## config.mk

```make
export PLATFORM = asap7
export DESIGN_NAME = quad_decoder
export DESIGN_NICKNAME = d
export VERILOG_FILES = /design/src/rtl/quad_decoder.sv
export SDC_FILE = /design/constraint.sdc
export NUM_CORES = 1
export LEC_CHECK = 0
export BUFFER_PORTS_ARGS = -buffer_cell BUFx2_ASAP7_75t_R
export CORE_UTILIZATION = 62
export CORNER = BC
export CTS_CLUSTER_DIAMETER = 50
export CTS_CLUSTER_SIZE = 24
export DETAILED_ROUTE_END_ITERATION = 7
export GPL_TIMING_DRIVEN = 0
export PLACE_DENSITY_LB_ADDON = 0.1
export SLEW_MARGIN = 30
export SYNTH_ARGS = -nofsm -noshare
export SYNTH_HDL_FRONTEND = slang
export SYNTH_SLANG_ARGS = --single-unit
```

## constraint.sdc

```tcl
# times in ps, capacitances in fF
create_clock -name clk -period 490 [get_ports clk]
set_input_delay 122.5 -clock clk [delete_from_list [all_inputs] [get_ports clk]]
set_output_delay 122.5 -clock clk [all_outputs]
set_load 5 [all_outputs]
```

## src/rtl/quad_decoder.sv

```systemverilog
// Quadrature encoder decoder: 2-flop synchronizers, run-length glitch filter,
// Gray-state decoder with step/direction pulses, loadable position counter and sticky error.
module quad_decoder #(
  parameter int Nbits = 8,
  parameter int FILT  = 2
) (
  input  logic             clk,
  input  logic             rst,
  input  logic             ena,
  input  logic             quad_a,
  input  logic             quad_b,
  input  logic             Load,
  input  logic [Nbits-1:0] Data,
  input  logic             clr_err,
  output logic             step,
  output logic             UpDwn,
  output logic [Nbits-1:0] position,
  output logic             err
);

  typedef enum logic [1:0] {
    S00 = 2'b00,
    S01 = 2'b01,
    S11 = 2'b11,
    S10 = 2'b10
  } state_e;

  localparam logic [3:0]       FILT_C   = 4'(FILT);
  localparam logic [4:0]       SETTLE_C = 5'(FILT + 3);
  localparam logic [Nbits-1:0] ONE_C    = {{(Nbits-1){1'b0}}, 1'b1};

  function automatic logic [1:0] fwd_of(input logic [1:0] s);
    case (s)
      2'b00:   fwd_of = 2'b01;
      2'b01:   fwd_of = 2'b11;
      2'b11:   fwd_of = 2'b10;
      2'b10:   fwd_of = 2'b00;
      default: fwd_of = 2'b00;
    endcase
  endfunction

  function automatic logic [1:0] bwd_of(input logic [1:0] s);
    case (s)
      2'b00:   bwd_of = 2'b10;
      2'b10:   bwd_of = 2'b11;
      2'b11:   bwd_of = 2'b01;
      2'b01:   bwd_of = 2'b00;
      default: bwd_of = 2'b00;
    endcase
  endfunction

  logic [1:0]       sync1_q, sync1_d, sync2_q, sync2_d;
  logic [1:0]       filt_q, filt_d, cand_q, cand_d;
  logic [3:0]       cnt_q, cnt_d, run_len_s;
  logic [4:0]       settle_q, settle_d;
  state_e           state_q, state_d;
  logic             step_q, step_d, updwn_q, updwn_d, err_q, err_d;
  logic [Nbits-1:0] pos_q, pos_d;
  logic             mv_up_s, mv_dn_s, mv_bad_s;

  // Synchronizer shift and glitch filter: commit a new {A,B} after FILT identical differing samples.
  always_comb begin
    sync1_d   = {quad_a, quad_b};
    sync2_d   = sync1_q;
    filt_d    = filt_q;
    cand_d    = cand_q;
    cnt_d     = cnt_q;
    run_len_s = 4'd1;
    if (sync2_q == filt_q) begin
      cnt_d = 4'd0;
    end else begin
      if ((cnt_q == 4'd0) || (sync2_q != cand_q)) begin
        run_len_s = 4'd1;
      end else begin
        run_len_s = cnt_q + 4'd1;
      end
      cand_d = sync2_q;
      if (run_len_s >= FILT_C) begin
        filt_d = sync2_q;
        cnt_d  = 4'd0;
      end else begin
        cnt_d = run_len_s;
      end
    end
  end

  assign mv_up_s  = (filt_q == fwd_of(state_q));
  assign mv_dn_s  = (filt_q == bwd_of(state_q));
  assign mv_bad_s = (filt_q == ~state_q);

  // Decoder: state always follows the filter; outputs act only outside the post-reset settle window.
  always_comb begin
    state_d  = state_e'(filt_q);
    settle_d = settle_q;
    step_d   = 1'b0;
    updwn_d  = updwn_q;
    pos_d    = pos_q;
    err_d    = err_q;
    if (settle_q != 5'd0) begin
      settle_d = settle_q - 5'd1;
    end else if (ena) begin
      if (mv_up_s) begin
        step_d  = 1'b1;
        updwn_d = 1'b1;
        pos_d   = pos_q + ONE_C;
      end else if (mv_dn_s) begin
        step_d  = 1'b1;
        updwn_d = 1'b0;
        pos_d   = pos_q - ONE_C;
      end else begin
        step_d = 1'b0;
      end
      // Set has priority over clear.
      if (mv_bad_s) begin
        err_d = 1'b1;
      end else if (clr_err) begin
        err_d = 1'b0;
      end else begin
        err_d = err_q;
      end
    end else begin
      step_d = 1'b0;
    end
    if (Load) begin
      pos_d = Data;
    end else begin
      pos_d = pos_d;
    end
  end

  // State registers with synchronous reset.
  always_ff @(posedge clk) begin
    if (rst) begin
      sync1_q  <= 2'b00;
      sync2_q  <= 2'b00;
      filt_q   <= 2'b00;
      cand_q   <= 2'b00;
      cnt_q    <= 4'd0;
      settle_q <= SETTLE_C;
      state_q  <= S00;
      step_q   <= 1'b0;
      updwn_q  <= 1'b0;
      pos_q    <= '0;
      err_q    <= 1'b0;
    end else begin
      sync1_q  <= sync1_d;
      sync2_q  <= sync2_d;
      filt_q   <= filt_d;
      cand_q   <= cand_d;
      cnt_q    <= cnt_d;
      settle_q <= settle_d;
      state_q  <= state_d;
      step_q   <= step_d;
      updwn_q  <= updwn_d;
      pos_q    <= pos_d;
      err_q    <= err_d;
    end
  end

  assign step     = step_q;
  assign UpDwn    = updwn_q;
  assign position = pos_q;
  assign err      = err_q;

endmodule

```

# Yosys cells after proc, flatten, opt, wreduce, memory -nomap -nowiden
# Cells that the tools add are included.
dict set report totals {
  reg_bits 30
  input_bits 15
  output_inout_bits 11
  wordCells 58
}
dict set report classes {
  n_addsub 4
  magnitude_cmp 1
  eq_ne 9
  mux 15
  bitwise_logic 4
  reduce_logical 14
}
# op n
set op_table {}
lappend op_table {{two-way mux 8 bit} 5}
lappend op_table {{case mux 2 bit (4 select lines)} 2}
lappend op_table {{AND reduction 3 bit} 3}
lappend op_table {{adder 8 x 1 -> 8 bit, second input constant} 1}
lappend op_table {{== test 2 bit} 4}
lappend op_table {{two-way mux 4 bit} 2}
lappend op_table {{subtractor 8 x 1 -> 8 bit, second input constant} 1}
lappend op_table {{two-way mux 1 bit} 6}
lappend op_table {{nonzero test 2 bit} 3}
lappend op_table {{OR reduction 3 bit} 2}
lappend op_table {{nonzero test 5 bit} 1}
lappend op_table {{subtractor 5 x 1 -> 5 bit, second input constant} 1}
lappend op_table {{adder 4 x 1 -> 4 bit, second input constant} 1}
lappend op_table {{== test 2 bit, second input constant} 2}
lappend op_table {{>= comparator 4 x 2 -> 1 bit, second input constant} 1}
lappend op_table {{zero test 4 bit} 1}
lappend op_table {{inverter 1 bit} 3}
lappend op_table {{nonzero test 3 bit} 1}
lappend op_table {{== test 2 x 1 -> 1 bit, second input constant} 1}
lappend op_table {{zero test 2 bit} 1}
lappend op_table {{!= test 2 bit} 1}
lappend op_table {{!= test 2 bit, second input constant} 1}
lappend op_table {{inverter 2 bit} 1}
lappend op_table {{AND reduction 2 bit} 1}
lappend op_table {{logical OR 1 bit} 1}

# Longest topological paths before layout
# Gate-level depths: netlist of run 1.
dict set report logic_depth {
  word_depth 8
  ltp_mapped 10
  depth_no_buf 9
}

# Worst setup path after synthesis of run 1
# OpenSTA, ideal clock, no wires.
dict set report synth_timing {
  path_kind {input -> register}
  start {input port ena}
  end {register pos_q[7], in the netlist position[7]}
  setup_time_ps 15.4
  arrival_time_ps 224.4
  t_required_ps 474.6
  slack_ps 250.3
  cell_stages 5
  path_buffers 0
  cell_sequence {AND3x1 AND2x2 AND3x4 OR3x1 AND4x2}
}
dict set report synth_between {
  elab_chain_cells 2
}
# item line_no
set synth_lines {}
lappend synth_lines {{from (decl)} 9} ;# input logic ena,
lappend synth_lines {{nonzero test 2 bit (no line)} --}
lappend synth_lines {{AND reduction 3 bit (no line)} --}
lappend synth_lines {{to (signal assigned)} 155} ;# pos_q <= pos_d;
lappend synth_lines {{to (decl)} 58} ;# logic [Nbits-1:0] pos_q, pos_d;
# Every way passes these cells.
# A chain may end at the register's enable or synchronous reset.

# Final worst setup path of run 1
dict set report layout_timing {
  start {register pos_q[0], in the netlist position[0]}
  end {output port position[0]}
}
# item line_no
set layout_rtl {}
lappend layout_rtl {{to (decl)} 17} ;# output logic [Nbits-1:0] position,
# No word-level cell between the ends.

==> results of run 1 <==
[worst max path at each step]
stage / slack (ps) / start / cells past startpoint / endpoint
2_1_floorplan: 250 / ena / 5 / position[7]$_SDFFE_PP0P_
3_3_place_gp: 235 / ena / 6 / position[7]$_SDFFE_PP0P_
3_5_place_dp: 235 / ena / 6 / position[7]$_SDFFE_PP0P_
4_1_cts: 232 / position[0]$_SDFFE_PP0P_ / 2 / position[0]
5_1_grt: 226 / position[0]$_SDFFE_PP0P_ / 2 / position[0]
6_report: 231 / position[0]$_SDFFE_PP0P_ / 2 / position[0]
[logic make-up after synthesis]
kind of cell	Yosys count	share of synthesized area, %
AND/OR/NAND/NOR	57	22.2
AO/OA/AOI/OAI	46	21.2
buffers and inverters	35	8.59
flip-flops	30	35.3
XOR/XNOR	17	11.6
adder cells (fa/ha/maj)	1	0.824
other	1	0.177
[synth_stat cells, drive strengths merged, types with 2 or more instances]
master | count | area share [%]
DFFHQN | 30 | 35
INV | 25 | 4.6
XNOR2 | 14 | 9.6
OA21 | 13 | 5.4
AND3 | 12 | 4.7
OA211 | 12 | 5.7
BUF | 10 | 4.0
AND2 | 9 | 3.2
NAND2 | 9 | 3.4
AO21 | 7 | 2.5
NOR2 | 7 | 2.5
OR3 | 6 | 2.1
OR4 | 5 | 2.1
AND4 | 4 | 1.7
AO22 | 3 | 1.6
OAI21 | 3 | 1.4
OAI22 | 3 | 1.8
XOR2 | 3 | 2.0
AND5 | 2 | 0.94
AOI21 | 2 | 0.94
NOR3 | 2 | 1.3
[sequential cells by signal, summed over array words and instances (netlist names)]
signal    cells
UpDwn         1
cand_q        2
cnt_q         4
err           1
filt_q        2
position      8
settle_q      5
state_q       2
step          1
sync1_q       2
sync2_q       2
[final cells by class]
cell class                 count  area [sq um]  area share (%)
inverter                      25          1.14            3.99
timing repair buffer          24          1.75            6.13
sequential                    30          8.75            30.7
tie                            3         0.131           0.460
buffer                        10         0.991            3.47
multi-input combinational    121          13.9            48.5
clock inverter                 1        0.0729           0.255
tap                           46          1.34            4.70
clock buffer                   7         0.510            1.79
[stage by stage]
stage | total power, mW | hold WS (ps) | setup WS (ps) | instance area [sq um] | instances
finish | 0.362 | 34.9 | 231 | 28.5 | 267
detailed placement | 0.313 | 34.6 | 235 | 27.9 | 259
global placement | 0.310 | 33.4 | 235 | 27.9 | 259
CTS | 0.362 | 35.1 | 232 | 28.5 | 267
floorplan | 0.295 | 32.8 | 250 | 24.9 | 189
global route | 0.372 | 36.1 | 226 | 28.5 | 267
[metal layers]
layer / up-vias / wire length (microns) / share of wire (%)
M2: 883 / 148 / 35
M1: 682 / - / -
M4: 19 / 32 / 7.5
M7: - / 0 / 0
M6: 0 / 0 / 0
M5: 0 / 15 / 3.5
M3: 73 / 231 / 54
[report_power, final]
part	internal [mW]	total (mW)	switching, mW	leakage, nW
sequential	0.111	0.122	0.0110	4.79
clock	0.0200	0.0516	0.0317	0.353
combinational	0.0933	0.189	0.0955	12.5
==> flow_metrics.env, run 1 <==
export IMPL_r2r_setup_slack_ps=240
export IMPL_crit_family="flip-flops"
export IMPL_r2r_start="filt_q[1]$_SDFFE_PP0P_"
export IMPL_numClockSinks=30
export IMPL_reg2reg_to="position[4]$_SDFFE_PP0P_"
export IMPL_netlist_area_sq_um=24.8
export IMPL_ys_types=36
export IMPL_cp_slowest_stage_delay_ps=56
export IMPL_tns_ps=0
export IMPL_wl_microns=427
export IMPL_ir_worst_vdd_mv=3.46
export IMPL_power_density_mw_per_mm2=12700
export IMPL_fin_crit_sh_pct=52.9
export IMPL_cts_tree="done"
export IMPL_finalWorstPathRequiredPeriod_ps=259
export IMPL_fill_cells=225
export IMPL_grt_pass1_vias=1643
export IMPL_clkLatencyLatePin_ps=37
export IMPL_grt_util_m3_pct=17.4
export IMPL_avgSynthCellArea_sq_um=0.132
export IMPL_hold_viol=0
export IMPL_worstHoldStart="sync1_q[0]$_SDFF_PP0_"
export IMPL_cts_max_level=2
export IMPL_start_util_pct=63.7
export IMPL_clkTransAtPathRegs_ps=21
export IMPL_ff2ff_path_depth=10
export IMPL_root_buffer="BUFx2"
export IMPL_tightest_slew_ps=54.8
export IMPL_critPathArrivalTime_ps=137
export IMPL_hold_depth=1
export IMPL_grt_pass1_wl_microns=699
export IMPL_fin_util_pct=73.4
export IMPL_diodes=0
export IMPL_ys_seq_area_share_pct=35.3
export IMPL_status="complete, no violations"
export IMPL_worst_slew_margin_rel_pct=82.9
export IMPL_postCtsSetupBuffers=0
export IMPL_coreArea_sq_um=38.9
export IMPL_holdPathEnd="sync2_q[0]$_SDFF_PP0_"
export IMPL_rsz0062_at_grt="no"
export IMPL_hold_class="reg -> reg"
export IMPL_syn_inst=187
export IMPL_grt_max_degree=11
export IMPL_die_area_sq_um=69.2
export IMPL_remaining_drc_errors=0
export IMPL_io_buffers=24
export IMPL_skew_ps=3.06
export IMPL_hold_buffers=0
export IMPL_clockBufferDepth=2
export IMPL_crit_path_max_fanout=6
export IMPL_max_freq_mhz=3860
export IMPL_layout_commonest_cell="BUFx2"
export IMPL_maxCapViolCount=0
export IMPL_drive_gt1_share_pct=40.3
export IMPL_gp_routability_congestion=0.495
export IMPL_post_dp_hpwl_microns=327
export IMPL_die_w_microns=8.32
export IMPL_cts_repair_resized=0
export IMPL_vias=1657
export IMPL_cp_required_ps=368
export IMPL_yosys_register_bits=30
export IMPL_setup_viol=0
export IMPL_layout_common_cells="BUFx2 (37), DFFHQNx1 (30), INVx1 (24)"
export IMPL_die_h_microns=8.32
export IMPL_area_delta_synth_final_pct=15.2
export IMPL_synth_main_ff_cell="DFFHQNx1"
export IMPL_track_usage_pct=8.09
export IMPL_yosysWarnings=1
export IMPL_grt_overflow_total=0
export IMPL_firstDrtPassIters=3
export IMPL_grt_util_m4_pct=3.05
export IMPL_fin_nets=236
export IMPL_gr_max_usage_layer="M3"
export IMPL_routedWlPerCell_microns=1.60
export IMPL_p_leak_nw=17.7
export IMPL_crit_chain="INVx1, BUFx2"
export IMPL_crit_slowest_cell="DFFHQNx1"
export IMPL_viasPerCell=6.21
export IMPL_worst_setup_path_end_kind="primary output"
export IMPL_path_class="reg -> out"
export IMPL_cts_buffers=5
export IMPL_synth_async_sr_flop_share_pct=0
export IMPL_startpoint_type="flip-flop"
export IMPL_report_final_slew_viol_count=0
export IMPL_num_rows=23
export IMPL_drtIter0Drc=28
export IMPL_ios=26
export IMPL_ant_nets=0
export IMPL_grtUsagem2_pct=16.2
export IMPL_crit_buf_inv=2
(Power assumes the default switching activity.)
==> inputs of run 2 (changes only) <==
CORE_UTILIZATION = 52   (was 62)
clock period = 210 ps   (was 490 ps; I/O delays follow)
==> flow_metrics.env, run 2 (synthesis results as in run 1) <==
export IMPL_routedWlPerCell_microns=1.55
export IMPL_die_area_sq_um=79.2
export IMPL_ir_worst_vdd_mv=6.71
export IMPL_crit_path_max_fanout=4
export IMPL_hold_viol=0
export IMPL_max_freq_mhz=4490
export IMPL_vias=1719
export IMPL_grt_overflow_total=0
export IMPL_crit_chain="BUFx6f, XOR2x1, NAND2x2, INVx4, FAx1, INVx1, OA211x2, OA21x2, OA21x2, OA21x2"
export IMPL_crit_top_cell="OA21x2"
export IMPL_setup_viol=3
export IMPL_cts_tree="done"
export IMPL_cts_max_level=2
export IMPL_clockBufferDepth=2
export IMPL_wl_m3_microns=221
export IMPL_largest_register_ffs=8
export IMPL_violations="negative setup slack"
export IMPL_coreArea_sq_um=46.3
export IMPL_wl_m4_microns=33
export IMPL_worst_slew_margin_rel_pct=82.7
export IMPL_start_util_pct=53.5
export IMPL_startpoint_type="flip-flop"
export IMPL_status="finished, violations left"
export IMPL_power_density_mw_per_mm2=33300
export IMPL_p_total_mw=1.01
export IMPL_crit_buf_inv=3
export IMPL_io_buffers=24
export IMPL_tightest_slew_ps=55.3
export IMPL_firstDrtPassIters=4
export IMPL_wl_m2_microns=169
export IMPL_ios=26
export IMPL_fin_nets=249
export IMPL_crit_slowest_cell="DFFHQNx1"
export IMPL_cp_required_ps=249
export IMPL_root_buffer="BUFx2"
export IMPL_maxCapViolCount=0
export IMPL_critPathArrivalTime_ps=261
export IMPL_cts_buffers=5
export IMPL_grt_pass1_vias=1715
export IMPL_drtIter0Drc=20
export IMPL_clkLatencyLatePin_ps=39
export IMPL_layout_common_cells="BUFx2 (35), DFFHQNx1 (28), INVx1 (24)"
export IMPL_layout_commonest_cell="BUFx2"
export IMPL_hold_class="in -> reg"
export IMPL_finalWorstPathRequiredPeriod_ps=223
export IMPL_gp_routability_congestion=0.507
export IMPL_ant_nets=0
export IMPL_die_h_microns=8.90
export IMPL_skew_ps=3.68
export IMPL_crit_family="compound AO/OA/AOI/OAI gates"
export IMPL_cp_slowest_stage_delay_ps=41
export IMPL_numClockSinks=30
export IMPL_post_dp_hpwl_microns=329
export IMPL_num_rows=25
export IMPL_fin_crit_sh_pct=106
export IMPL_area_delta_synth_final_pct=22.7
export IMPL_path_class="reg -> reg"
export IMPL_rsz0062_at_grt="yes"
export IMPL_holdWs_ps=22.9
export IMPL_track_usage_pct=7.33
export IMPL_report_final_slew_viol_count=0
export IMPL_setup_slack_ps=-12.6
export IMPL_wl_microns=439
export IMPL_diodes=0
export IMPL_worst_setup_path_end_kind="flip-flop"
export IMPL_viasPerCell=6.05
export IMPL_die_w_microns=8.90
export IMPL_drive_gt1_share_pct=45.3
export IMPL_clkTransAtPathRegs_ps=26
export IMPL_p_leak_nw=19.8
export IMPL_grt_max_degree=12
export IMPL_remaining_drc_errors=0
export IMPL_grt_pass1_wl_microns=730
[run 2: changes by cell type in the layout (fill, tap and decap cells not counted), sizes merged]
cell and delta:
BUF +13
[run 2: path summary, 6_finish.rpt]
check | to | from | slack, ps | cells after the start
hold reg to reg | sync2_q[0]$_SDFF_PP0_ | sync1_q[0]$_SDFF_PP0_ | 35 | 1
hold / removal | sync1_q[0]$_SDFF_PP0_ | quad_b | 23 | 2
setup reg to reg | position[4]$_SDFFE_PP0P_ | filt_q[0]$_SDFFE_PP0P_ | -13 | 10
setup / recovery | position[4]$_SDFFE_PP0P_ | filt_q[0]$_SDFFE_PP0P_ | -13 | 10
[run 2: cell type report]
type	count	area, sq um
fillers	267	15.9
multi-input cells	121	13.9
flip-flops and latches	30	8.78
repair buffers	37	2.89
well taps	50	1.46
inverters	25	1.14
clock buffers	7	1.04
plain buffers	10	0.991
tie cells	3	0.131
clock inverters	1	0.102
[run 2: where the power goes]
group	total (mW)	internal, mW	switching, mW
Combinational	0.512	0.273	0.239
Clock	0.219	0.131	0.0872
Sequential	0.283	0.260	0.0232
[run 2: stage by stage]
step / instance area (sq um) / instances / utilization (%) / TNS [ps] / setup slack, ps
5_1_grt: 30.4 / 284 / 65.7 / -46.2 / -18.2
3_5_place_dp: 28.1 / 263 / 60.6 / -107 / -34.0
6_report: 30.4 / 284 / 65.7 / -28.9 / -12.6
4_1_cts: 29.8 / 277 / 64.3 / -43.6 / -16.2
2_1_floorplan: 24.9 / 189 / - / -59.0 / -22.1
3_3_place_gp: 28.1 / 263 / 60.6 / -100 / -32.4
[run 2: metal layers]
metal  up-vias  track usage (%)  share of wire (%)
M1         710                -                  -
M2         905             15.3                 38
M3          85             15.6                 50
M4          19             2.48                7.5
M5           0             1.94                3.2
M6           0                0                  0
M7           -                0                  0
[run 2: timing repair]
action                                  in CTS  in global routing
resized for setup                            3                  1
endpoints found under the hold margin        0                  0
endpoints found under the setup margin       4                  4
hold buffers                                 0                  0
gates cloned                                 0                  0
pin swaps                                    5                  7
setup buffers                                6                  7
[run 2: worst register-to-register path, delay by kind of cell, from the launching register on]
kind	cells	stage delay (ps)
and+or+nand+nor	1	16
AOI/OAI and AO/OA	4	84
adders and majority gates	1	23
xor gates and xnor gates	1	21
DFF	1	41
buffers and inverters	3	40
==> inputs of run 3 (changes only) <==
BUFFER_PORTS_ARGS = unset   (was -buffer_cell BUFx2_ASAP7_75t_R)
CORE_UTILIZATION = 56   (was 52)
DONT_BUFFER_PORTS = 1   (was unset)
==> flow_metrics.env, run 3 (synthesis results as in run 1) <==
export IMPL_status="finished, violations left"
export IMPL_violations="negative setup slack"
export IMPL_wl_m2_microns=155
export IMPL_cp_slowest_stage_delay_ps=48
export IMPL_worst_setup_path_end_kind="flip-flop"
export IMPL_startpoint_type="flip-flop"
export IMPL_fin_util_pct=65.2
export IMPL_cts_max_level=2
export IMPL_cp_required_ps=247
export IMPL_grt_pass1_wl_microns=689
export IMPL_post_dp_hpwl_microns=325
export IMPL_path_class="reg -> reg"
export IMPL_wl_m4_microns=36
export IMPL_p_leak_nw=17.6
export IMPL_ios=26
export IMPL_gp_routability_congestion=0.535
export IMPL_crit_chain="XOR2x1, NAND2x2, INVx4, FAx1, INVx1, OA211x2, OA21x2, OA21x2, OA21x2"
export IMPL_num_rows=24
export IMPL_crit_top_cell="OA21x2"
export IMPL_crit_slowest_cell="DFFHQNx2"
export IMPL_area_delta_synth_final_pct=12.4
export IMPL_clkTransAtPathRegs_ps=24
export IMPL_max_freq_mhz=4390
export IMPL_design_area_sq_um=27.8
export IMPL_coreArea_sq_um=42.7
export IMPL_drtIter0Drc=18
export IMPL_layout_common_cells="DFFHQNx1 (28), INVx1 (24), OA21x2 (13)"
export IMPL_die_w_microns=8.65
export IMPL_wl_microns=433
export IMPL_setup_viol=3
export IMPL_finalWorstPathRequiredPeriod_ps=228
export IMPL_cts_buffers=5
export IMPL_tightest_slew_ps=54.5
export IMPL_worst_slew_margin_rel_pct=83.0
export IMPL_grt_max_degree=11
export IMPL_layout_commonest_cell="DFFHQNx1"
export IMPL_start_util_pct=58.0
export IMPL_numClockSinks=30
export IMPL_cts_tree="done"
export IMPL_hold_viol=0
export IMPL_postPlaceCellArea_sq_um=26.3
export IMPL_grt_pass1_vias=1557
export IMPL_tns_ps=-39.9
export IMPL_clkLatencyLatePin_ps=38
export IMPL_drive_gt1_share_pct=37.6
export IMPL_ir_worst_vdd_mv=5.65
export IMPL_die_area_sq_um=74.8
export IMPL_power_density_mw_per_mm2=33600
export IMPL_maxCapViolCount=0
export IMPL_firstDrtPassIters=2
export IMPL_die_h_microns=8.65
export IMPL_largest_register_ffs=8
export IMPL_fin_nets=220
export IMPL_hold_buffers=0
export IMPL_diodes=0
export IMPL_fin_crit_sh_pct=108
export IMPL_setup_slack_ps=-17.8
export IMPL_crit_path_max_fanout=6
export IMPL_io_buffers=0
export IMPL_track_usage_pct=7.31
export IMPL_routedWlPerCell_microns=1.71
export IMPL_remaining_drc_errors=0
export IMPL_hold_class="in -> reg"
export IMPL_clockBufferDepth=2
export IMPL_wl_m3_microns=219
export IMPL_root_buffer="BUFx2"
export IMPL_ant_nets=0
export IMPL_critPathArrivalTime_ps=265
export IMPL_viasPerCell=6.49
export IMPL_vias=1643
export IMPL_rsz0062_at_grt="yes"
export IMPL_grt_overflow_total=0
export IMPL_skew_ps=3.27
export IMPL_report_final_slew_viol_count=0
run 3: stage by stage:
stage	worst slack, ps	hold WS, ps	power, mW	cells
floorplan	-22.1	32.8	0.689	189
global placement	-32.9	33.3	0.715	237
detailed placement	-36.1	33.8	0.722	237
CTS	-17.1	12.2	0.930	251
global route	-22.0	9.91	0.960	253
finish	-17.8	12.3	0.936	253
run 3: final cells by class:
type	count	area (sq um)
buffer	8	0.700
clock buffer	7	0.875
clock inverter	1	0.0729
fill	235	14.8
inverter	25	1.14
multi-input combinational	121	13.9
sequential	30	8.78
tap	48	1.40
tie	3	0.131
timing repair buffer	10	0.875
run 3: layer usage:
layer	global-route usage, %	up-vias	share of wire, %
M1	-	654	-
M2	15.0	865	36
M3	15.2	98	51
M4	2.34	26	8.3
M5	2.91	0	5.1
M6	0	0	0
M7	0	-	0
run 3: final timing paths:
path                                            start                        to  slack (ps)  cells after the start
worst min register to register  sync1_q[1]$_SDFF_PP0_     sync2_q[1]$_SDFF_PP0_          34                      1
worst min-delay path                           quad_a     sync1_q[1]$_SDFF_PP0_          12                      1
worst max register to register  state_q[1]$_SDFF_PP0_  position[4]$_SDFFE_PP0P_         -18                      9
worst max-delay path            state_q[1]$_SDFF_PP0_  position[4]$_SDFFE_PP0P_         -18                      9
run 3: what timing repair did:
item	in CTS	in global routing
hold endpoints to repair	0	0
setup endpoints to repair	4	4
setup buffers	6	4
pin swaps	5	7
gates resized for setup	4	0
run 3: critical path: cells and delay by family (launching register included):
kind	cells	cell delay, ps
AO/OA/AOI/OAI	4	84
XOR/XNOR	1	27
adder cells (fa/ha/maj)	1	23
buffers and inverters	2	24
flip-flops	1	48
AND/OR/NAND/NOR	1	19
run 3: where the power goes:
part / leakage [nW] / total [mW] / internal [mW] / switching (mW)
clock network: 0.766 / 0.185 / 0.104 / 0.0813
logic: 12.0 / 0.465 / 0.236 / 0.230
registers: 4.88 / 0.285 / 0.260 / 0.0257
total: 17.6 / 0.936 / 0.599 / 0.337
